==> config.mk <==
export PLATFORM = ihp-sg13g2
export DESIGN_NAME = cond_flag_unit
export DESIGN_NICKNAME = d
export VERILOG_FILES = /design/src/rtl/cond_flag_unit_pkg.sv /design/src/rtl/cond_eval.sv /design/src/rtl/cond_flag_unit.sv
export SDC_FILE = /design/constraint.sdc
export NUM_CORES = 1
export LEC_CHECK = 0
export BUFFER_PORTS_ARGS = -buffer_cell sg13g2_buf_2
export CORE_AREA = 18 18 129 132
export DETAILED_ROUTE_END_ITERATION = 6
export DIE_AREA = 0 0 147 150
export PLACE_DENSITY = 0.67
export SLEW_MARGIN = 20
export SYNTH_ARGS = -nofsm -noshare
export SYNTH_HDL_FRONTEND = slang
export SYNTH_SLANG_ARGS = --single-unit
export TNS_END_PERCENT = 30
==> constraint.sdc <==
create_clock -name clk -period 4.8 [get_ports clk]
set_clock_uncertainty 0.05 [all_clocks]
set_input_delay 0.24 -clock clk [delete_from_list [all_inputs] [get_ports clk]]
set_output_delay 0.24 -clock clk [all_outputs]
set_load 0.02 [all_outputs]
==> src/rtl/cond_flag_unit_pkg.sv <==
// cond_flag_unit_pkg
// Shared definitions for the condition/flag unit:
//   - cond_e   : 4-bit condition codes EQ..NV
//   - FLAG_*   : bit positions of N, Z, V and C inside a flags_t word
//   - flags_t  : 4-bit flag word laid out as {N,Z,V,C}
//   - calc_flags : flags produced by the subtraction a - b
package cond_flag_unit_pkg;

  typedef enum logic [3:0] {
    COND_EQ = 4'h0,
    COND_NE = 4'h1,
    COND_HS = 4'h2,
    COND_LO = 4'h3,
    COND_MI = 4'h4,
    COND_PL = 4'h5,
    COND_VS = 4'h6,
    COND_VC = 4'h7,
    COND_HI = 4'h8,
    COND_LS = 4'h9,
    COND_GE = 4'hA,
    COND_LT = 4'hB,
    COND_GT = 4'hC,
    COND_LE = 4'hD,
    COND_AL = 4'hE,
    COND_NV = 4'hF
  } cond_e;

  localparam int unsigned FLAG_N = 3;
  localparam int unsigned FLAG_Z = 2;
  localparam int unsigned FLAG_V = 1;
  localparam int unsigned FLAG_C = 0;

  typedef logic [3:0] flags_t;

  // Flags of a - b. The subtraction is done 17 bits wide so bit 16 is the
  // borrow; C is its inverse (set when a >= b unsigned).
  function automatic flags_t calc_flags(input logic [15:0] a, input logic [15:0] b);
    logic [16:0] diff;
    flags_t      f;
    diff      = {1'b0, a} - {1'b0, b};
    f         = 4'b0000;
    f[FLAG_N] = diff[15];
    f[FLAG_Z] = (diff[15:0] == 16'h0000);
    f[FLAG_V] = (a[15] != b[15]) && (diff[15] != a[15]);
    f[FLAG_C] = ~diff[16];
    return f;
  endfunction

endpackage

==> src/rtl/cond_eval.sv <==
// cond_eval
// Purely combinational condition decoder.
// Ports:
//   cond  (in, 4) : condition code (cond_e encoding)
//   flags (in, 4) : flag word {N,Z,V,C} to test
//   take  (out,1) : 1 when the condition holds for the given flags
module cond_eval
  import cond_flag_unit_pkg::*;
(
  input  logic [3:0] cond,
  input  flags_t     flags,
  output logic       take
);

  logic n;
  logic z;
  logic v;
  logic c;

  assign n = flags[FLAG_N];
  assign z = flags[FLAG_Z];
  assign v = flags[FLAG_V];
  assign c = flags[FLAG_C];

  // Map each condition code onto its flag expression.
  always_comb begin
    take = 1'b0;
    case (cond_e'(cond))
      COND_EQ: take = z;
      COND_NE: take = ~z;
      COND_HS: take = c;
      COND_LO: take = ~c;
      COND_MI: take = n;
      COND_PL: take = ~n;
      COND_VS: take = v;
      COND_VC: take = ~v;
      COND_HI: take = c & ~z;
      COND_LS: take = ~c | z;
      COND_GE: take = (n == v);
      COND_LT: take = (n != v);
      COND_GT: take = ~z & (n == v);
      COND_LE: take = z | (n != v);
      COND_AL: take = 1'b1;
      COND_NV: take = 1'b0;
      default: take = 1'b0;
    endcase
  end

endmodule

==> src/rtl/cond_flag_unit.sv <==
// cond_flag_unit
// Two-stage in-order pipeline that either computes flags from a - b and
// stores them (setf=1) or tests a condition against the stored flags (setf=0).
// Ports:
//   clk, rst            : clock, synchronous active-high reset
//   in_valid / in_ready : input handshake
//   in_a, in_b (16)     : minuend / subtrahend
//   in_cond (4)         : condition code to evaluate
//   in_setf             : 1 = compute and store new flags, 0 = use stored flags
//   out_valid/out_ready : output handshake
//   out_take            : condition result
//   out_flags (4)       : flags the condition was evaluated against, {N,Z,V,C}
module cond_flag_unit
  import cond_flag_unit_pkg::*;
(
  input  logic        clk,
  input  logic        rst,
  input  logic        in_valid,
  output logic        in_ready,
  input  logic [15:0] in_a,
  input  logic [15:0] in_b,
  input  logic [3:0]  in_cond,
  input  logic        in_setf,
  output logic        out_valid,
  input  logic        out_ready,
  output logic        out_take,
  output logic [3:0]  out_flags
);

  logic        s1_valid;
  logic [15:0] s1_a;
  logic [15:0] s1_b;
  logic [3:0]  s1_cond;
  logic        s1_setf;
  flags_t      flag_reg;

  logic        s2_adv;
  logic        s1_adv;
  flags_t      new_flags;
  flags_t      eval_flags;
  logic        eval_take;

  assign s2_adv   = ~out_valid | out_ready;
  assign s1_adv   = ~s1_valid | s2_adv;
  // Held low while reset is asserted so nothing is accepted into a stage
  // that is being cleared.
  assign in_ready = ~rst & s1_adv;

  // Choose freshly computed flags or the stored flag register. Because the
  // flag register is written only as a transaction leaves S1, it already
  // reflects every older setf transaction here.
  always_comb begin
    new_flags = calc_flags(s1_a, s1_b);
    if (s1_setf) begin
      eval_flags = new_flags;
    end else begin
      eval_flags = flag_reg;
    end
  end

  cond_eval u_cond_eval (
    .cond  (s1_cond),
    .flags (eval_flags),
    .take  (eval_take)
  );

  // Stage 1: capture the accepted transaction.
  always_ff @(posedge clk) begin
    if (rst) begin
      s1_valid <= 1'b0;
      s1_a     <= 16'h0000;
      s1_b     <= 16'h0000;
      s1_cond  <= 4'h0;
      s1_setf  <= 1'b0;
    end else if (s1_adv) begin
      s1_valid <= in_valid;
      if (in_valid) begin
        s1_a    <= in_a;
        s1_b    <= in_b;
        s1_cond <= in_cond;
        s1_setf <= in_setf;
      end
    end
  end

  // Stage 2: register the evaluated result and commit new flags.
  always_ff @(posedge clk) begin
    if (rst) begin
      out_valid <= 1'b0;
      out_take  <= 1'b0;
      out_flags <= 4'b0000;
      flag_reg  <= 4'b0000;
    end else if (s2_adv) begin
      out_valid <= s1_valid;
      if (s1_valid) begin
        out_take  <= eval_take;
        out_flags <= eval_flags;
        if (s1_setf) begin
          flag_reg <= new_flags;
        end
      end
    end
  end

endmodule

==> results of run 1 <==
power by group:
part	switching [mW]	internal (mW)	total (mW)
clock	0.0855	0.0715	0.157
combinational	0.0712	0.0557	0.127
sequential	0.0128	0.516	0.529
total	0.170	0.644	0.814
area by class of cell:
| cell class | count | area (µm²) | area share |
|---|---|---|---|
| flip-flops and latches | 44 | 2160 | 0.345 |
| multi-input cells | 324 | 2970 | 0.475 |
| clock buffers | 9 | 131 | 0.0209 |
| inverters | 17 | 92.5 | 0.0148 |
| clock inverters | 4 | 21.8 | 0.00349 |
| repair buffers | 65 | 557 | 0.0892 |
| tie cells | 44 | 319 | 0.0511 |
cells in the final DEF (no fill, tap or decap):
| master | netlist | layout |
|---|---|---|
| nor4_2 | 2 | 2 |
| nor4_1 | 5 | 5 |
| a221oi_1 | 7 | 7 |
| nand3b_1 | 2 | 2 |
| nand4_1 | 7 | 7 |
| buf_2 | 0 | 47 |
| buf_1 | 17 | 18 |
| a21o_1 | 5 | 5 |
| inv_1 | 17 | 21 |
| nor3_1 | 12 | 12 |
| nor2b_2 | 1 | 1 |
| xnor2_1 | 4 | 4 |
| and2_1 | 12 | 12 |
| nand2b_1 | 21 | 21 |
| mux2_1 | 6 | 6 |
| a21oi_1 | 50 | 50 |
| nand2_1 | 99 | 99 |
| nor2_1 | 31 | 31 |
| nand3_1 | 7 | 7 |
| mux4_1 | 1 | 1 |
| a22oi_1 | 7 | 7 |
| tiehi | 1 | 44 |
| or2_1 | 3 | 3 |
| and4_1 | 1 | 1 |
| buf_4 | 0 | 9 |
| nand2b_2 | 1 | 1 |
| o21ai_1 | 17 | 17 |
| dfrbpq_1 | 44 | 44 |
| xor2_1 | 4 | 4 |
| nor2b_1 | 19 | 19 |
cell families after synthesis:
logic type             count (synthesis)  synth area share
other                                  1           0.00135
AND/OR/NAND/NOR                      223             0.346
XOR/XNOR                               8            0.0216
flip-flops                            44             0.401
multiplexers                           7            0.0274
buffers and inverters                 35            0.0446
AO/OA/AOI/OAI                         86             0.158
worst register-to-register path, stage delays in order (launching register included):
cell and delay, ps:
dfrbpq_1 260, xnor2_1 130, nand4_1 190, nor4_1 190, a221oi_1 220, a221oi_1 340, xor2_1 270, mux4_1 230
mux2_1 170, nor4_2 140, a21oi_1 80
metal layers:
metal | wire length, µm | up-vias
Metal5 | 0 | -
Metal4 | 391 | 0
Metal3 | 4320 | 79
Metal2 | 5650 | 1208
Metal1 | - | 1557
through the flow:
stage / utilization / setup WS [ps]
floorplan: - / 2730
global placement: 0.503 / 2560
detailed placement: 0.503 / 2420
CTS: 0.516 / 2400
global route: 0.516 / 2210
finish: 0.516 / 2420
final timing paths:
check	start	endpoint	slack, ps	depth (start not counted)
setup / recovery	s1_b[5]	out_take	2420	10
hold / removal	rst	s1_a[14]	120	2
setup reg to reg	s1_b[5]	out_take	2420	10
hold reg to reg	s1_cond[0]	s1_cond[0]	260	2
==> results.yml, run 1 <==
sta:
  layout_min_cycle_time_ps: 2380
  drv_fanout: 0
  max-slew-margin-rel: 0.858
  setup_tns_ps: 0
  drv_slew: 0
  period_share: 0.495
  holdWs_ps: 121
  hold_viol_final: 0
  setup_viol: 0
  max_freq_mhz: 421
  tightest_slew_ps: 357
  grt_setup_unrepaired: "false"
finish:
  largestRegisters: "s1_a (16), s1_b (16)"
  stdcell_area_mm2: 0.00625
  drive_gt1_frac: 0.118
  n_antenna_cell: 0
  nFillCells: 729
  nets: 546
  syn2layout_area_growth_pct: 16.3
  final_cells: 507
synthesis:
  synth_common_cells: "99 x nand2_1, 50 x a21oi_1, 44 x dfrbpq_1"
  synth_top_area_frac: 0.401
  yosys-top-cells-area: "dfrbpq_1 40%, nand2_1 13%, a21oi_1 8.4%"
  avgSynthCellArea_um2: 13.3
  synthFlopType: "dfrbpq_1"
  ys_warn_count: 1
  yosysTopAreaCell: "dfrbpq_1"
  synth-seq-cells: 44
  netlist_area_mm2: 0.00537
  netlist_instances: 404
  synthDistinctLibCells: 29
  yosys.cell_count.top_type: "nand2_1"
  ys_seq_area_frac: 0.401
cts:
  cts_hold_buf: 0
  post-cts-setup-buffers: 0
  cts_tree: "built"
  worstSkewPairLatency_ps: 230
  cts_repair_resize_count: 0
  cts_max_level: 3
  clockBufferDepth: 2
  cts_root_buffer: "buf_4"
  cts_sinks: 44
  cts_made_buffers: 9
  clk_pin_slew_worst_paths_ps: 50
worst_setup_path:
  worstSetupPathType: "reg2reg"
  critPathCaptureType: "flop"
  crit_chain: "xnor2_1 > nand4_1 > nor4_1 > a221oi_1 > a221oi_1 > xor2_1 > mux4_1 > mux2_1 > nor4_2 > a21oi_1"
  arrival_ps: 2440
  path_delay_family: "compound AO/OA/AOI/OAI gates"
  required_ps: 4860
  cp-start-kind: "flop"
  cp_slowest_stage_delay_ps: 340
  worst_path_max_delay_cell: "a221oi_1"
  cp_common_cell: "a221oi_1"
  critPathBufInv: 0
  cp_max_fo: 8
flow_run:
  maxCapViolations: 0
global_routing:
  grt_util_metal3: 0.0999
  grtUsageTotal: 0.0657
  grt_pass1_vias: 2832
  top_usage_layer: "Metal2"
  gr-total-overflow: 0
  grt_max_degree: 9
  grt_pass1_wl_um: 16500
  grt.metal2_usage: 0.172
  metal4_usage: 0.000645
  antenna_found_initial: 0
die:
  rows: 29
  ios: 48
  well_tap_count: 0
  die_w_um: 147
  die-height_um: 150
  initial_utilization: 0.444
  coreArea_mm2: 0.0121
  die_area_mm2: 0.0221
placed_design:
  gp_congestion: 0.497
  place_inst: 494
  place_area_mm2: 0.00609
  place.port_buffers: 47
  hpwl_um: 8450
routing:
  drt_iter0_drc: 160
  first_pass_iters: 4
  route.vias.total: 2844
  wl_um: 10400
  vias_per_cell: 5.61
  wl_per_cell_um: 20.4
  antenna_left: 0
  route.detailed.drc: 0
pwr:
  powerDensity_mw_per_mm2: 130
  finalPower_mw: 0.814
  p_leak_nw: 388
  peakVddDrop_mv: 1.86
min_path:
  hold_class: "in2reg"
outcome:
  outcome: "completed"
Note: power is estimated with default switching activity, not from simulation.
==> inputs of run 2 (changes only) <==
Clock period 4.8 ns to 2.3 ns, I/O delays scaled along.
==> results.yml, run 2 (synthesis results as in run 1) <==
global_routing:
  grt_pass1_wl_um: 17900
  antenna_found_initial: 0
  metal4_usage: 0
  grt_max_degree: 9
  gr-total-overflow: 0
  grt.metal2_usage: 0.196
  top_usage_layer: "Metal2"
  grtUsageTotal: 0.0711
  grt_pass1_vias: 2988
  grt_util_metal3: 0.101
cts:
  clockBufferDepth: 2
  cts_root_buffer: "buf_4"
  cts_made_buffers: 9
  cts_max_level: 3
  cts_tree: "built"
  cts_sinks: 44
  worstSkewPairLatency_ps: 230
  clk_pin_slew_worst_paths_ps: 50
finish:
  stdcell_area_mm2: 0.00683
  most-common-layout-cells: "99 x nand2_1, 50 x a21oi_1, 47 x buf_2, 44 x tiehi, 43 x dfrbpq_1"
  largestRegisters: "s1_a (16), s1_b (16)"
  final_common_cell: "nand2_1"
  n_antenna_cell: 0
  multi_input_area_mm2: 0.00297
  seq_area_mm2: 0.00216
  nFillCells: 711
  drive_gt1_frac: 0.112
  nets: 585
  syn2layout_area_growth_pct: 27.2
worst_setup_path:
  worst_path_max_delay_cell: "dfrbpq_1"
  critPathCaptureType: "flop"
  worstSetupPathType: "reg2reg"
  cp_slowest_stage_delay_ps: 270
  arrival_ps: 2210
  cp_max_fo: 8
  crit_chain: "xnor2_1 > nand3_1 > nor4_1 > a221oi_1 > a221oi_1 > buf_1 > mux2_1 > mux4_1 > mux2_1 > nor4_2 > a21oi_1"
  required_ps: 2360
  cp-start-kind: "flop"
  r2r_slack_ps: 150
sta:
  setup_viol: 0
  drv_fanout: 0
  tightest_slew_ps: 310
  max_freq_mhz: 466
  period_share: 0.934
  layout_min_cycle_time_ps: 2150
  hold_viol_final: 0
  max-slew-margin-rel: 0.876
  drv_slew: 0
pwr:
  p_int_mw: 1.38
  powerDensity_mw_per_mm2: 256
  clockPowerShare: 0.190
  pwr-share-comb: 0.178
  p_leak_nw: 357
  power_switching_mw: 0.368
  peakVddDrop_mv: 3.34
  swShare: 0.211
  finalPower_mw: 1.75
  pwr-share-seq: 0.633
placed_design:
  hpwl_um: 8480
  place.port_buffers: 47
  place_area_mm2: 0.00613
  gp_congestion: 0.494
flow_run:
  maxCapViolations: 0
routing:
  first_pass_iters: 4
  antenna_left: 0
  route.detailed.drc: 0
  wl_per_cell_um: 20.3
  wl_um: 11100
  route.vias.total: 3046
  drt_iter0_drc: 156
  vias_per_cell: 5.58
die:
  well_tap_count: 0
  die_w_um: 147
  ios: 48
  coreArea_mm2: 0.0121
  die-height_um: 150
  initial_utilization: 0.444
  rows: 29
  die_area_mm2: 0.0221
outcome:
  outcome: "completed"
min_path:
  hold_class: "in2reg"
run 2: changes by cell type in the layout (fill, tap and decap cells not counted):
cell	change
dfrbpq_2	+1
buf_1	+6
dlygate4sd3_1	+33
dfrbpq_1	-1
run 2: cell type report:
class	instances	area share
multi-input cells	324	0.435
flip-flops and latches	44	0.316
repair buffers	104	0.167
tie cells	44	0.0468
clock buffers	9	0.0191
inverters	17	0.0135
clock inverters	4	0.00319
run 2: final timing paths:
check                           startpoint   endpoint  cells after the start
worst max-delay path               s1_a[9]   out_take                     11
worst max register to register     s1_a[9]   out_take                     11
worst min-delay path               in_b[7]    s1_b[7]                      3
worst min register to register    s1_valid  out_valid                      2
run 2: per-stage QoR:
| stage | TNS (ps) | setup WS, ps | util | hold slack (ps) | cells |
|---|---|---|---|---|---|
| global placement | 0 | 195 | 0.506 | 235 | 499 |
| finish | 0 | 152 | 0.564 | 13.2 | 546 |
| CTS | 0 | 87.7 | 0.558 | 1.75 | 541 |
| floorplan | 0 | 229 | - | 168 | 447 |
| global route | -1.32 | -1.32 | 0.564 | 2.79 | 546 |
| detailed placement | 0 | 115 | 0.506 | 239 | 499 |
run 2: layer usage:
metal | vias up | wire (µm) | share of wire
Metal5 | - | 16 | 0.0014
Metal3 | 61 | 4560 | 0.41
Metal2 | 1348 | 6210 | 0.56
Metal1 | 1635 | - | -
Metal4 | 2 | 282 | 0.025
run 2: critical path, delay by kind of cell, from the launching register on:
kind,cells,cell delay (ps)
mux,3,510
simple gates,3,480
compound gates,3,460
flops,1,270
xor+xnor,1,130
buf+inv,1,130
run 2: repair_timing:
| action | 4_1_cts | 5_1_grt |
|---|---|---|
| hold buffers | 29 | 4 |
| setup endpoints to repair | 0 | 1 |
| setup buffers | 0 | 1 |
| gates resized for setup | 0 | 1 |
| endpoints found under the hold margin | 30 | 4 |
run 2: power groups by stage:
stage | logic, mW | registers, mW | clock network (mW)
floorplan | 0.196 | 1.11 | 0
global placement | 0.264 | 1.12 | 0
detailed placement | 0.269 | 1.12 | 0
CTS | 0.300 | 1.10 | 0.347
global route | 0.343 | 1.11 | 0.374
finish | 0.310 | 1.10 | 0.331
